### config.mk
export PLATFORM = ihp-sg13g2
export DESIGN_NAME = dfxsecure_policy_sampler
export DESIGN_NICKNAME = d
export VERILOG_FILES = /design/src/rtl/dfxsecure_sampler_pkg.sv /design/src/rtl/dfxsecure_fuse_deser.sv /design/src/rtl/dfxsecure_policy_sampler.sv
export SDC_FILE = /design/constraint.sdc
export NUM_CORES = 1
export LEC_CHECK = 0
export BUFFER_PORTS_ARGS = -buffer_cell sg13g2_buf_4
export CORE_MARGIN = 20
export CORE_UTILIZATION = 40
export CTS_CLUSTER_DIAMETER = 150
export CTS_CLUSTER_SIZE = 5
export DETAILED_ROUTE_END_ITERATION = 7
export SKIP_LAST_GASP = 1
export SLEW_MARGIN = 40
export SYNTH_ARGS = -nofsm -noshare
export SYNTH_HDL_FRONTEND = slang
export SYNTH_SLANG_ARGS = --single-unit
### constraint.sdc
create_clock -name clk -period 2 [get_ports clk]
set_input_delay 0.2 -clock clk [delete_from_list [all_inputs] [get_ports clk]]
set_output_delay 0.2 -clock clk [all_outputs]
set_load 0.05 [all_outputs]
### src/rtl/dfxsecure_sampler_pkg.sv
// Shared types and constants for the DFx secure policy sampler.
package dfxsecure_sampler_pkg;

    typedef enum logic [2:0] {
        ST_IDLE,
        ST_SHIFT,
        ST_EVAL,
        ST_EARLYBOOT,
        ST_RUN
    } state_e;

    // Policy value applied out of reset and whenever the fuse frame is rejected.
    localparam logic [3:0] LOCKED_POLICY_DEFAULT = 4'h0;

    // Serial frame length: policy data bits followed by one even-parity bit.
    function automatic int unsigned frame_len(input int unsigned policy_w);
        return policy_w + 1;
    endfunction

endpackage

### src/rtl/dfxsecure_fuse_deser.sv
// Fuse frame deserializer: LSB-first shift register, bit counter and parity check.
module dfxsecure_fuse_deser
    import dfxsecure_sampler_pkg::*;
#(
    parameter int unsigned POLICY_W = 4
) (
    input  logic                clk,
    input  logic                rst_n,
    input  logic                shift_en_i,
    input  logic                sdata_i,
    input  logic                abort_i,
    output logic                at_last_o,
    output logic                frame_ok_o,
    output logic                frame_err_o,
    output logic [POLICY_W-1:0] policy_o
);

    localparam int unsigned FRAME_LEN = frame_len(POLICY_W);
    localparam int unsigned CNT_W     = $clog2(FRAME_LEN + 1);

    logic [FRAME_LEN-1:0] sreg_q, sreg_d;
    logic [CNT_W-1:0]     cnt_q, cnt_d;
    logic                 last_q, last_d;
    logic                 ok_q, ok_d;
    logic                 err_q, err_d;

    // Shift in the next bit and precompute completeness/parity for the FSM.
    always_comb begin
        sreg_d = sreg_q;
        cnt_d  = cnt_q;
        if (shift_en_i) begin
            sreg_d = {sdata_i, sreg_q[FRAME_LEN-1:1]};
            cnt_d  = cnt_q + CNT_W'(1);
        end
        last_d = (cnt_d == CNT_W'(FRAME_LEN - 1));
        ok_d   = (cnt_d == CNT_W'(FRAME_LEN)) && !(^sreg_d);
        // A truncated frame or bad parity is sticky until reset.
        err_d  = err_q || abort_i || ((cnt_d == CNT_W'(FRAME_LEN)) && (^sreg_d));
    end

    // Deserializer state register.
    always_ff @(posedge clk or negedge rst_n) begin
        if (!rst_n) begin
            sreg_q <= '0;
            cnt_q  <= '0;
            last_q <= 1'b0;
            ok_q   <= 1'b0;
            err_q  <= 1'b0;
        end else begin
            sreg_q <= sreg_d;
            cnt_q  <= cnt_d;
            last_q <= last_d;
            ok_q   <= ok_d;
            err_q  <= err_d;
        end
    end

    assign at_last_o   = last_q;
    assign frame_ok_o  = ok_q;
    assign frame_err_o = err_q;
    assign policy_o    = sreg_q[POLICY_W-1:0];

endmodule

### src/rtl/dfxsecure_policy_sampler.sv
// Fuse-to-plugin policy feeder: frame capture, early-boot timer and sideband updates.
module dfxsecure_policy_sampler
    import dfxsecure_sampler_pkg::*;
#(
    parameter int unsigned          POLICY_W         = 4,
    parameter int unsigned          EARLYBOOT_CYCLES = 16,
    parameter logic [POLICY_W-1:0]  LOCKED_POLICY    = POLICY_W'(LOCKED_POLICY_DEFAULT)
) (
    input  logic                clk,
    input  logic                fdfx_powergood,
    input  logic                fuse_svalid,
    input  logic                fuse_sdata,
    input  logic                fuse_done,
    input  logic                sw_policy_req,
    input  logic [POLICY_W-1:0] sw_policy,
    output logic                sw_policy_ack,
    output logic [POLICY_W-1:0] fdfx_secure_policy,
    output logic                fdfx_policy_update,
    output logic                fdfx_earlyboot_exit,
    output logic                policy_error
);

    localparam int unsigned EB_W = (EARLYBOOT_CYCLES > 1) ? $clog2(EARLYBOOT_CYCLES) : 1;

    state_e              state_q, state_d;
    logic [POLICY_W-1:0] policy_q, policy_d;
    logic                update_q, update_d;
    logic                exit_q, exit_d;
    logic                error_q, error_d;
    logic                ack_q, ack_d;
    logic [EB_W-1:0]     eb_cnt_q, eb_cnt_d;
    logic                req_q;
    logic [POLICY_W-1:0] swpol_q;

    logic                shift_en;
    logic                abort;
    logic                at_last;
    logic                frame_ok;
    logic                frame_err;
    logic [POLICY_W-1:0] frame_policy;

    dfxsecure_fuse_deser #(
        .POLICY_W (POLICY_W)
    ) u_deser (
        .clk         (clk),
        .rst_n       (fdfx_powergood),
        .shift_en_i  (shift_en),
        .sdata_i     (fuse_sdata),
        .abort_i     (abort),
        .at_last_o   (at_last),
        .frame_ok_o  (frame_ok),
        .frame_err_o (frame_err),
        .policy_o    (frame_policy)
    );

    // Next-state and output decode for the sampler FSM.
    always_comb begin
        state_d  = state_q;
        policy_d = policy_q;
        update_d = 1'b0;
        exit_d   = exit_q;
        error_d  = error_q;
        ack_d    = 1'b0;
        eb_cnt_d = eb_cnt_q;
        shift_en = 1'b0;
        abort    = 1'b0;
        unique case (state_q)
            ST_IDLE: begin
                shift_en = fuse_svalid;
                // A same-cycle bit is captured, but one bit can never complete a frame.
                if (fuse_done) begin
                    abort   = 1'b1;
                    state_d = ST_EVAL;
                end else if (fuse_svalid) begin
                    state_d = ST_SHIFT;
                end
            end
            ST_SHIFT: begin
                shift_en = fuse_svalid;
                // The bit is counted before fuse_done is judged.
                if (fuse_svalid && at_last) begin
                    state_d = ST_EVAL;
                end else if (fuse_done) begin
                    abort   = 1'b1;
                    state_d = ST_EVAL;
                end
            end
            ST_EVAL: begin
                update_d = 1'b1;
                eb_cnt_d = EB_W'(EARLYBOOT_CYCLES - 1);
                state_d  = ST_EARLYBOOT;
                if (frame_ok && !frame_err) begin
                    policy_d = frame_policy;
                end else begin
                    policy_d = LOCKED_POLICY;
                    error_d  = 1'b1;
                end
            end
            ST_EARLYBOOT: begin
                if (eb_cnt_q == '0) begin
                    exit_d  = 1'b1;
                    state_d = ST_RUN;
                end else begin
                    eb_cnt_d = eb_cnt_q - EB_W'(1);
                end
            end
            ST_RUN: begin
                // A pending request is acked at most every other cycle.
                if (req_q && !ack_q) begin
                    ack_d = 1'b1;
                    if (!error_q) begin
                        policy_d = swpol_q;
                        update_d = 1'b1;
                    end
                end
            end
            default: begin
                state_d = ST_IDLE;
            end
        endcase
    end

    // Sampler state and output registers.
    always_ff @(posedge clk or negedge fdfx_powergood) begin
        if (!fdfx_powergood) begin
            state_q  <= ST_IDLE;
            policy_q <= LOCKED_POLICY;
            update_q <= 1'b0;
            exit_q   <= 1'b0;
            error_q  <= 1'b0;
            ack_q    <= 1'b0;
            eb_cnt_q <= '0;
            req_q    <= 1'b0;
            swpol_q  <= LOCKED_POLICY;
        end else begin
            state_q  <= state_d;
            policy_q <= policy_d;
            update_q <= update_d;
            exit_q   <= exit_d;
            error_q  <= error_d;
            ack_q    <= ack_d;
            eb_cnt_q <= eb_cnt_d;
            req_q    <= sw_policy_req;
            swpol_q  <= sw_policy;
        end
    end

    assign sw_policy_ack       = ack_q;
    assign fdfx_secure_policy  = policy_q;
    assign fdfx_policy_update  = update_q;
    assign fdfx_earlyboot_exit = exit_q;
    assign policy_error        = error_q;

endmodule

# Word-level counts from Yosys, hierarchy flattened
# Index checks and enable logic that the tools add are counted.
# op_classes
add_sub_neg	2
n_eq_ne	12
muxes	23
bitwise_logic	2
reduce_logical	21
# ops
operator	n
$mux 3	6
$mux 4	4
$pmux 4 s2	2
$pmux 3 s5	1
$eq 3x3->1 const B	3
$ne 2x2->1 const B	4
$mux 1	7
$eq 3x2->1 const B	2
$ne 3x3->1 const B	2
$reduce_and 2->1	3
$logic_and 1x1->1	5
$mux 5	1
$reduce_xor 5->1	1
$logic_not 4->1	1
$pmux 1 s2	2
$reduce_and 4->1	1
$reduce_bool 2->1	2
$sub 4x1->4 const B	1
$add 3x1->3 const B	1
$eq 3x1->1 const B	1
$logic_not 1->1	3
$logic_not 3->1	1
$reduce_and 3->1	1
$logic_or 1x1->1	2
2 further kinds	3
# word_totals
register_bits	31
inputBits	10
word_cells	74

# Longest topological paths before layout
# Gate-level depths: netlist of the first run.
# depth
word_depth	7
depth_mapped	7
depth_no_buf	5

# Hierarchy
# From an unflattened synthesis of the first run, not the netlist that was laid out.
# unflattened
hier_cells	118
area_unflattened_um2	2571.0
# by_module_without_submodules
module	instances	cells_per_inst	area_each_um2	seq_area_each_um2
dfxsecure_policy_sampler	1	79	1633.0	979.8
dfxsecure_fuse_deser	1	39	938.0	538.9

# Least setup slack after synthesis of the first run
# OpenSTA, ideal clock, no wires.
# synth_path
path_type	reg2reg
start	register state_q[1]
end	register u_deser.ok_q (netlist: u_deser.frame_ok_o)
setup_ns	0.120
t_arrival_ns	0.835
required_time_ns	1.880
path_slack_ns	1.044
path_stages_with_launch	7
path_buffers	1
synth_period_minus_slack_ns	0.956
cell_sequence	dfrbpq_1 > buf_8 > nor2_2 > nand2_2 > mux2_1 > xnor2_1 > nor2b_1
# synth_via
elab_chain_cells	7
elab_cells_between_ends	10
# synth_lines
element	line	source
start, declared	dfxsecure_policy_sampler.sv:25	state_e state_q, state_d;
start signal, assigned	dfxsecure_policy_sampler.sv:136	state_q <= state_d;
$eq 3x1->1 or $logic_not 3->1 (tied branches)	dfxsecure_policy_sampler.sv:67	unique case (state_q)
$reduce_or 2->1 (no line) (*)	n/a	
$mux 1 (*)	dfxsecure_policy_sampler.sv:67	
$mux 5	dfxsecure_fuse_deser.sv:31	if (shift_en_i) begin
$reduce_xor 5->1	dfxsecure_fuse_deser.sv:36	ok_d = (cnt_d == CNT_W'(FRAME_LEN)) && !(^sreg_d);
$logic_not 1->1	dfxsecure_fuse_deser.sv:36	
$logic_and 1x1->1 (*)	dfxsecure_fuse_deser.sv:36	
via u_deser.ok_d	dfxsecure_fuse_deser.sv:24	logic ok_q, ok_d;
end signal, assigned	dfxsecure_fuse_deser.sv:53	ok_q <= ok_d;
end, declared	dfxsecure_fuse_deser.sv:24	
# The timed path passes the listed nets; every way through them passes the cells marked *.
# A chain may end at the register's enable or synchronous reset.

# Final worst setup path of the first run
# Same ends and word-level chain as after synthesis.

==> results of run 1 <==
-- layer usage --
layer	vias up	GRT usage (%)	wire length [microns]	share of wire, %
Metal2	411	8.83	1730	50
Metal5	-	0	6	0.17
Metal1	508	-	-	-
Metal4	4	0	67	1.9
Metal3	27	6.47	1650	48
-- final cells by class --
class | count | area (sq um)
timing repair buffer | 26 | 312
clock inverter | 1 | 5.44
fill | 316 | 2730
sequential | 31 | 1520
inverter | 4 | 21.8
multi-input combinational | 85 | 869
clock buffer | 9 | 131
-- power breakdown --
part | total [W] | switching (W) | internal, W
registers | 0.00122 | 0.000101 | 0.00112
clock network | 0.000307 | 0.000141 | 0.000166
logic | 0.000565 | 0.000292 | 0.000272
-- layout by cell type, fill, tap and decap left out, types with 2 or more instances in the layout --
cell      count
nand2_1       8
or2_1         2
nand2b_1      3
inv_1         5
nor2b_1       6
a21oi_1      10
a221oi_1      2
nor2_1       14
nand3b_1      2
o21ai_1      10
buf_1         9
mux2_1        7
buf_4        26
dfrbpq_1     31
xnor2_1       5
nand3_1       5
nor3_1        2
xor2_1        2
-- Yosys cell counts, types with 2 or more instances --
library cell and number:
dfrbpq_1 31, nor2_1 14, a21oi_1 10, o21ai_1 10, nand2_1 8, mux2_1 7
nor2b_1 6, nand3_1 5, xnor2_1 5, inv_1 4, nand2b_1 3, a221oi_1 2
buf_1 2, nand3b_1 2, nor3_1 2, or2_1 2, xor2_1 2
-- logic make-up (layout without fill, tap and decap cells) --
kind of cell / count (synthesis) / in the layout / synth area share [%]
compound gates: 24 / 24 / 9.71
xor+xnor: 7 / 7 / 4.15
buf+inv: 7 / 40 / 2.45
flops: 31 / 31 / 62.0
mux: 7 / 7 / 5.19
simple gates: 47 / 47 / 16.5
-- metrics by stage --
stage	setup WS (ns)	hold slack, ns	area (sq um)	instances	total power [W]
6_report	0.882	0.0684	2860	156	0.00209
3_3_place_gp	0.929	0.274	2720	146	0.00177
2_1_floorplan	1.04	0.232	2450	123	0.00164
5_1_grt	0.789	0.0462	2860	156	0.00219
4_1_cts	0.880	0.0609	2860	156	0.00210
3_5_place_dp	0.898	0.292	2720	146	0.00180
-- worst min path at each step --
stage	startpoint	end	depth (start not counted)
floorplan	sw_policy_req	req_q$_DFF_PN0_	0
detailed placement	sw_policy[3]	swpol_q[3]$_DFF_PN0_	1
global route	sw_policy[3]	swpol_q[3]$_DFF_PN0_	1
CTS	sw_policy[3]	swpol_q[3]$_DFF_PN0_	1
finish	sw_policy[3]	swpol_q[3]$_DFF_PN0_	1
global placement	fdfx_earlyboot_exit$_DFFE_PN0P_	fdfx_earlyboot_exit$_DFFE_PN0P_	2
-- worst max-delay path, stage by stage, from the launching register on --
cell	delay [ns]
dfrbpq_1	0.18
buf_1	0.14
nor2_2	0.13
nand2_2	0.17
mux2_1	0.18
xnor2_1	0.10
nor2b_1	0.11
-- sequential cells by signal, indices dropped and copies added, names as in the netlist --
signal,count
u_deser.sreg_q,5
eb_cnt_q,4
fdfx_secure_policy,4
swpol_q,4
state_q,3
u_deser.cnt_q,3
fdfx_earlyboot_exit,1
fdfx_policy_update,1
policy_error,1
req_q,1
sw_policy_ack,1
u_deser.at_last_o,1
u_deser.frame_err_o,1
u_deser.frame_ok_o,1
==> summary.md, run 1 <==
| Metric | Value |
|---|---|
| Leakage | 187 nW |
| First-pass GRT wire length | 5590 microns |
| Antenna Cells | 0 |
| Flops & latches, synth | 31 |
| Resized cells post-CTS | 0 |
| Starting DRT DRC Count | 79 |
| Area grow syn2layout | 16.8% |
| Die X | 118 microns |
| Die area | 14000 sq um |
| CP Capture Type | register |
| Yosys top cell area share | 62.0% |
| Worst-Margin Slew | 0.205 ns |
| Routed WL per cell | 22.1 microns |
| Antenna violations before repair | 0 |
| Worst Setup SP | state_q[1]$_DFFE_PN0P_ |
| Seq/Total Area, Yosys | 62.0% |
| Area contributors post-synth | dfrbpq_1 (62%), mux2_1 (5.2%), nor2_1 (4.2%), a21oi_1 (3.7%), o21ai_1 (3.7%) |
| Synthesized net count | 133 |
| Worst-case reg-to-reg path depth | 6 |
| Worst-skew pair later-pin latency | 0.22 ns |
| Final Cycle Share | 55.9% |
| Row cnt | 19 |
| Routed Wire Length | 3450 microns |
| # hold bufs at CTS | 0 |
| CTS root buf | buf_4 |
| Origin of the critical flop-to-flop path | state_q[1]$_DFFE_PN0P_ |
| Initial core utilization | 43.8% |
| Max H-tree Level | 3 |
| PD cells | 731 nW/um^2 |
| Worst EP arrival | 1.22 ns |
| Status | finished clean |
| Clock transition at path regs | 0.04 ns |
| Routability cong. | 0.489 |
| Clock Sinks | 31 |
| Post-CTS setup buffers | 0 |
| Final count of negative-setup-slack endpoints | 0 |
| Crit Reg-Reg Endpoint | u_deser.frame_ok_o$_DFF_PN0_ |
| Maximum VDD drop | 0.00357 V |
| Mapped Cells | 123 |
| GRT Total Usage | 3.76% |
| Floorplan Core Area | 5580 sq um |
| Crit path launch type | register |
| Fmax achieved | 0.894 GHz |
| Drt first pass iters | 6 |
| Synthesized cell area | 2450 sq um |
| CP Capture Point | u_deser.frame_ok_o$_DFF_PN0_ |
| Min Tclk post-route | 1.12 ns |
| Setup Skew | 0.00348 ns |
| Final Util | 51.2% |
| Final Hold Violating Endpoints | 0 |
| Largest net degree at the start of global routing | 9 |
| Share of cells above drive strength 1 | 18.6% |
| Via density per instance | 6.09 |
| DRC viols | 0 |
| Detail Placement HPWL | 2640 microns |
| Crit Path Class | reg2reg |
| Slew Limit Headroom | 91.8% |
| Max FO, Critical Path | 8 |
| Total vias in the final route | 950 |
| Worst min path class | in2reg |
| Pins over their fanout limit | 0 |
| Nets | 167 |
| Avg Inst Size Synth | 19.9 sq um |
| CTS tree | done |
| Distinct cells, synth | 25 |
| Total negative slack | 0 ns |
| Number of max-cap violations | 0 |
| Data required time of the worst path | 2.10 ns |
| # port buffers | 17 |
| Cell taking the most area after synthesis | dfrbpq_1 |
| Num tapcells | 0 |
| Grt ovf | 0 |
| Max-slew violations | 0 |
| Die height | 118 microns |
| # IOs | 18 |
| Vias in the first global route | 969 |
| Max clock buf depth | 2 |
| Primary FF master, synth | dfrbpq_1 |
| Antenna viol nets, final | 0 |
| Synth warnings | 1 |
| Worst reg2reg setup slack | 0.88 ns |
| CTS Buf Count | 9 |
| RSZ-0062 raised after global routing | no |
Note: power is estimated with default switching activity, not from simulation.
==> inputs of run 2 (changes only) <==
clock period = 0.9 ns   (was 2 ns; I/O delays follow)
==> run 2 against run 1 <==
  * Total power up 130%
  * Non-clock buffer count up 13
  * Final area up 7.1%
  * Sequential cell count unchanged
  * Worst hold slack worse by 0.0091 ns
  * Die area unchanged
  * Sequential power up 120%
  * Routed wire length up 9.9%
==> summary.md, run 2 (synthesis results as in run 1) <==
| Metric | Value |
|---|---|
| Status | finished clean |
| Floorplan Core Area | 5580 sq um |
| Slew Limit Headroom | 91.9% |
| Die X | 118 microns |
| Clock transition at path regs | 0.04 ns |
| Max H-tree Level | 3 |
| Routed Wire Length | 3790 microns |
| Seq pwr share | 56.8% |
| Crit Reg-Reg Endpoint | fdfx_secure_policy[2]$_DFFE_PN0P_ |
| Metal3 Usage GRT | 6.78% |
| Clock power share | 14.3% |
| Crit Path Class | reg2reg |
| Final count of negative-setup-slack endpoints | 0 |
| Number of max-cap violations | 0 |
| Die height | 118 microns |
| CTS tree | done |
| Switch Pwr | 0.00124 W |
| Fmax achieved | 1.15 GHz |
| Commonest non-fill, non-tap cells in the layout | dfrbpq_1 (29), buf_4 (26), nor2_1 (12), buf_1 (12) |
| Via density per instance | 5.78 |
| Final Cycle Share | 97.0% |
| Starting DRT DRC Count | 53 |
| Internal power | 0.00357 W |
| Pins over their fanout limit | 0 |
| CP Capture Type | register |
| Worst min path class | in2reg |
| Worst Hold Launch | fuse_done |
| Antenna Cells | 0 |
| Max-slew violations | 0 |
| Initial core utilization | 43.8% |
| Reg with most FFs | u_deser.sreg_q |
| Grt ovf | 0 |
| Setup Skew | 0.00409 ns |
| CTS root buf | buf_4 |
| Row cnt | 19 |
| Hold Path Sink | state_q[0]$_DFFE_PN0P_ |
| # port buffers | 17 |
| GRT Total Usage | 4.11% |
| Detail Placement HPWL | 2770 microns |
| Final Worst Setup Slack | 0.0268 ns |
| Worst-Margin Slew | 0.203 ns |
| Maximum VDD drop | 0.00773 V |
| Routability cong. | 0.488 |
| Area grow syn2layout | 25.1% |
| Slowest-stage cell, CP | dfrbpq_2 |
| Max clock buf depth | 2 |
| Routed WL per cell | 22.4 microns |
| Origin of the critical flop-to-flop path | state_q[2]$_DFFE_PN0P_ |
| Total vias in the final route | 977 |
| Final Util | 54.8% |
| Drt first pass iters | 4 |
| Clock Sinks | 31 |
| Max FO, Critical Path | 8 |
| Min Tclk post-route | 0.873 ns |
| Vias in the first global route | 1062 |
| Worst-case reg-to-reg path depth | 6 |
| Worst-skew pair later-pin latency | 0.22 ns |
| Num tapcells | 0 |
| Worst reg2reg setup slack | 0.03 ns |
| Switching share of power | 25.7% |
| Largest net degree at the start of global routing | 9 |
| Leakage | 176 nW |
| Most common cell after layout, fill and taps aside | dfrbpq_1 |
| PD cells | 1570 nW/um^2 |
| Most Crowded Layer GR | Metal2 |
| Die area | 14000 sq um |
| Crit path max-delay family | simple AND/OR/NAND/NOR gates |
| Final Hold Violating Endpoints | 0 |
| Max reg flops | 5 |
| Nets | 180 |
| Inst Count DP | 152 |
| Share of cells above drive strength 1 | 25.4% |
| # IOs | 18 |
| Worst EP arrival | 0.96 ns |
| DRC viols | 0 |
| Antenna viol nets, final | 0 |
| Crit path launch type | register |
| Antenna violations before repair | 0 |
| Metal2 usage | 10.1% |
| WP buf/inv | 1 |
| Gate power share | 28.9% |
| Dpl ws | -0.0406 ns |
| Non-Filler Instances | 169 |
| Crit-path cells | nor2b_2 -> nand3b_1 -> a21oi_2 -> buf_8 -> nor2_1 -> a21oi_1 |
| RSZ-0062 raised after global routing | yes |
| Hold path cells | 2 |
| Grt Metal4 use | 0% |
| Critical Path Max Stage Delay | 0.20 ns |
| CTS Buf Count | 9 |
| Data required time of the worst path | 0.99 ns |
| First-pass GRT wire length | 6160 microns |
[run 2: layout make-up]
| class | instances | area [sq um] |
|---|---|---|
| multi-input cells | 85 | 891 |
| clock buffers | 9 | 131 |
| repair buffers | 39 | 490 |
| flip-flops and latches | 31 | 1520 |
| fillers | 307 | 2520 |
| clock inverters | 1 | 5.44 |
| inverters | 4 | 21.8 |
[run 2: worst max path at each step]
stage          slack, ns                                end  cells past startpoint                   start
5_1_grt            -0.03       u_deser.frame_ok_o$_DFF_PN0_                      5  state_q[1]$_DFFE_PN0P_
3_5_place_dp       -0.04  fdfx_secure_policy[2]$_DFFE_PN0P_                      6  state_q[2]$_DFFE_PN0P_
2_1_floorplan      -0.04       u_deser.frame_ok_o$_DFF_PN0_                      6  state_q[1]$_DFFE_PN0P_
6_report            0.03  fdfx_secure_policy[2]$_DFFE_PN0P_                      6  state_q[2]$_DFFE_PN0P_
3_3_place_gp        0.03  fdfx_secure_policy[1]$_DFFE_PN0P_                      6  state_q[2]$_DFFE_PN0P_
4_1_cts          0.00005  fdfx_secure_policy[2]$_DFFE_PN0P_                      6  state_q[2]$_DFFE_PN0P_
[run 2: what timing repair did]
action                                 CTS  global route
resized for setup                        2            10
pin swaps                                0             4
setup endpoints to repair                4             8
hold buffers                             5             0
setup buffers                            0             2
cloned                                   0             0
endpoints found under the hold margin    5             0
[run 2: routing by layer]
layer   up-vias  wire length (microns)
Metal2      436                   2070
Metal5        -                      0
Metal3        7                   1680
Metal1      534                      -
Metal4        0                     32
[run 2: power by group through the flow]
stage / sequential (W) / clock, W / combinational [W]
3_3_place_gp: 0.00272 / 0 / 0.00129
6_report: 0.00273 / 0.000686 / 0.00139
3_5_place_dp: 0.00274 / 0 / 0.00131
5_1_grt: 0.00277 / 0.000760 / 0.00150
4_1_cts: 0.00272 / 0.000702 / 0.00134
2_1_floorplan: 0.00286 / 0 / 0.000786
[run 2: worst register-to-register path: stages, from the launching register on]
cell,delay (ns)
dfrbpq_2,0.20
nor2b_2,0.12
nand3b_1,0.11
a21oi_2,0.10
buf_8,0.11
nor2_1,0.04
a21oi_1,0.07
[run 2: stage by stage]
| stage | instance area [sq um] | hold WS [ns] | power [W] | setup TNS [ns] |
|---|---|---|---|---|
| 4_1_cts | 3010 | 0.0473 | 0.00477 | 0 |
| 6_report | 3060 | 0.0593 | 0.00481 | 0 |
| 3_3_place_gp | 2790 | 0.182 | 0.00400 | 0 |
| 5_1_grt | 3060 | 0.0518 | 0.00503 | -0.0452 |
| 3_5_place_dp | 2790 | 0.182 | 0.00405 | -0.0991 |
| 2_1_floorplan | 2450 | 0.122 | 0.00364 | -0.0689 |
==> inputs of run 3 (changes only) <==
CELL_PAD_IN_SITES_DETAIL_PLACEMENT = 1   (was default)
CELL_PAD_IN_SITES_GLOBAL_PLACEMENT = 2   (was default)
CORE_UTILIZATION = 35   (was 40)
PLACE_DENSITY_LB_ADDON = 0.1   (was default)
==> run 3 against run 2 <==
  * Sequential power hardly changed
  * Critical path depth did not move
  * Worst hold slack got worse by 0.021 ns
  * Routed wire length up 13%
  * Clock power increased by 0.9%
  * Sequential cell count did not move
  * Final cell count rose by 3.0%
  * Via count grew 2.5%
  * Critical endpoint is now u_deser.frame_ok_o$_DFF_PN0_
  * Largest cell class unchanged
==> summary.md, run 3 (synthesis results as in run 1) <==
| Metric | Value |
|---|---|
| Status | finished clean |
| Data required time of the worst path | 1.00 ns |
| Final Cycle Share | 99.4% |
| GRT Total Usage | 4.28% |
| First-pass GRT wire length | 6980 microns |
| Crit path launch type | register |
| Max clock buf depth | 2 |
| Maximum VDD drop | 0.00918 V |
| CTS tree | done |
| Design Area, Final | 3120 sq um |
| Row cnt | 21 |
| Drt first pass iters | 2 |
| Final count of negative-setup-slack endpoints | 0 |
| Detail Placement HPWL | 3150 microns |
| Die X | 124 microns |
| Number of max-cap violations | 0 |
| Slowest-stage cell, CP | dfrbpq_1 |
| Area grow syn2layout | 27.4% |
| Initial core utilization | 37.1% |
| Worst EP arrival | 0.99 ns |
| Floorplan Core Area | 6590 sq um |
| Clock transition at path regs | 0.04 ns |
| Worst-Margin Slew | 0.229 ns |
| Inst Count DP | 155 |
| Max H-tree Level | 3 |
| Die height | 124 microns |
| Largest net degree at the start of global routing | 9 |
| Worst-skew pair later-pin latency | 0.22 ns |
| Antenna Cells | 0 |
| Nets | 185 |
| PD cells | 1560 nW/um^2 |
| Most common cell after layout, fill and taps aside | dfrbpq_1 |
| Placed cell areas | 2810 sq um |
| Setup Skew | 0.00488 ns |
| DRC viols | 0 |
| Max reg flops | 5 |
| Slew Limit Headroom | 90.9% |
| Crit-path cells | buf_4 -> nor2_2 -> nand2_2 -> mux2_1 -> xnor2_1 -> nor2b_1 |
| Num tapcells | 0 |
| Max FO, Critical Path | 4 |
| Antenna viol nets, final | 0 |
| RSZ-0062 raised after global routing | yes |
| CTS Buf Count | 9 |
| Starting DRT DRC Count | 15 |
| Routed WL per cell | 24.7 microns |
| Pins over their fanout limit | 0 |
| Critical Path Max Stage Delay | 0.18 ns |
| Total power | 0.00485 W |
| Commonest non-fill, non-tap cells in the layout | dfrbpq_1 (31), buf_4 (30), buf_1 (14), nor2_1 (12), o21ai_1 (10) |
| Routability cong. | 0.502 |
| Die area | 15300 sq um |
| Share of cells above drive strength 1 | 26.4% |
| Grt ovf | 0 |
| Max-slew violations | 0 |
| Worst min path class | in2reg |
| Total vias in the final route | 1001 |
| Non-Filler Instances | 174 |
| Vias in the first global route | 1096 |
| Leakage | 223 nW |
| Via density per instance | 5.75 |
| Routed Wire Length | 4300 microns |
| Clock Sinks | 31 |
| Min Tclk post-route | 0.894 ns |
| Reg with most FFs | u_deser.sreg_q |
| CP Capture Type | register |
| Final Hold Violating Endpoints | 0 |
| Fmax achieved | 1.12 GHz |
| Crit Path Class | reg2reg |
| Antenna violations before repair | 0 |
| # IOs | 18 |
| CTS root buf | buf_4 |
| # port buffers | 17 |
-- run 3: cell count changes in the layout (fill, tap and decap cells not counted) --
cell / change
buf_4: +4
a21oi_1: -3
a21oi_2: +3
buf_1: +2
dfrbpq_1: +2
dfrbpq_2: -2
buf_8: -1
nor2b_1: +1
nor2b_2: -1
-- run 3: worst paths after layout --
| path | start | endpoint | slack [ns] | cells after the start |
|---|---|---|---|---|
| hold / removal | fuse_done | state_q[0]$_DFFE_PN0P_ | 0.04 | 2 |
| setup reg to reg | state_q[2]$_DFFE_PN0P_ | u_deser.frame_ok_o$_DFF_PN0_ | 0.006 | 6 |
| max in group asynchronous | fdfx_powergood | u_deser.sreg_q[0]$_DFF_PN0_ | 0.54 | 3 |
| hold reg to reg | fdfx_earlyboot_exit$_DFFE_PN0P_ | fdfx_earlyboot_exit$_DFFE_PN0P_ | 0.29 | 2 |
| min in group asynchronous | fdfx_powergood | fdfx_secure_policy[0]$_DFFE_PN0P_ | 0.07 | 1 |
| setup / recovery | state_q[2]$_DFFE_PN0P_ | u_deser.frame_ok_o$_DFF_PN0_ | 0.006 | 6 |
-- run 3: timing repair --
action,CTS,global route
hold endpoints to repair,5,0
endpoints found under the setup margin,5,15
setup buffers,2,2
gates resized for setup,3,10
pin swaps,4,5
hold buffers,5,0
-- run 3: layer usage --
layer / global-route usage (%) / up-vias / wire (microns)
Metal5: 0 / - / 0
Metal4: 0 / 0 / 13
Metal1: - / 544 / -
Metal3: 6.44 / 4 / 1810
Metal2: 11.3 / 453 / 2470
-- run 3: power by group --
group / switching [W] / total (W) / internal (W)
Clock: 0.000323 / 0.000692 / 0.000368
Combinational: 0.000718 / 0.00143 / 0.000717
Sequential: 0.000242 / 0.00273 / 0.00248
Total: 0.00128 / 0.00485 / 0.00357
-- run 3: area by class of cell --
cell class	count	area (sq um)
Clock buffer	9	131
Clock inverter	1	5.44
Fill cell	435	3470
Inverter	4	21.8
Multi-Input combinational cell	85	904
Sequential cell	31	1520
Timing Repair Buffer	44	539
-- run 3: worst max-delay path: cells and delay by family, from the launching register on --
| kind | cells | cell delay (ns) |
|---|---|---|
| flops | 1 | 0.18 |
| simple gates | 3 | 0.26 |
| xor+xnor | 1 | 0.10 |
| buf+inv | 1 | 0.08 |
| mux | 1 | 0.16 |
-- run 3: per-stage QoR --
stage	setup WS [ns]	setup TNS (ns)	hold slack, ns	util (%)
final	0.00574	0	0.0386	47.3
after global routing	-0.0523	-0.289	0.0236	47.3
after CTS	-0.0123	-0.0231	0.0243	46.5
after detailed placement	-0.0712	-0.181	0.182	42.7
after global placement	-0.0120	-0.0216	0.182	42.7
after floorplan	-0.0445	-0.0689	0.122	-
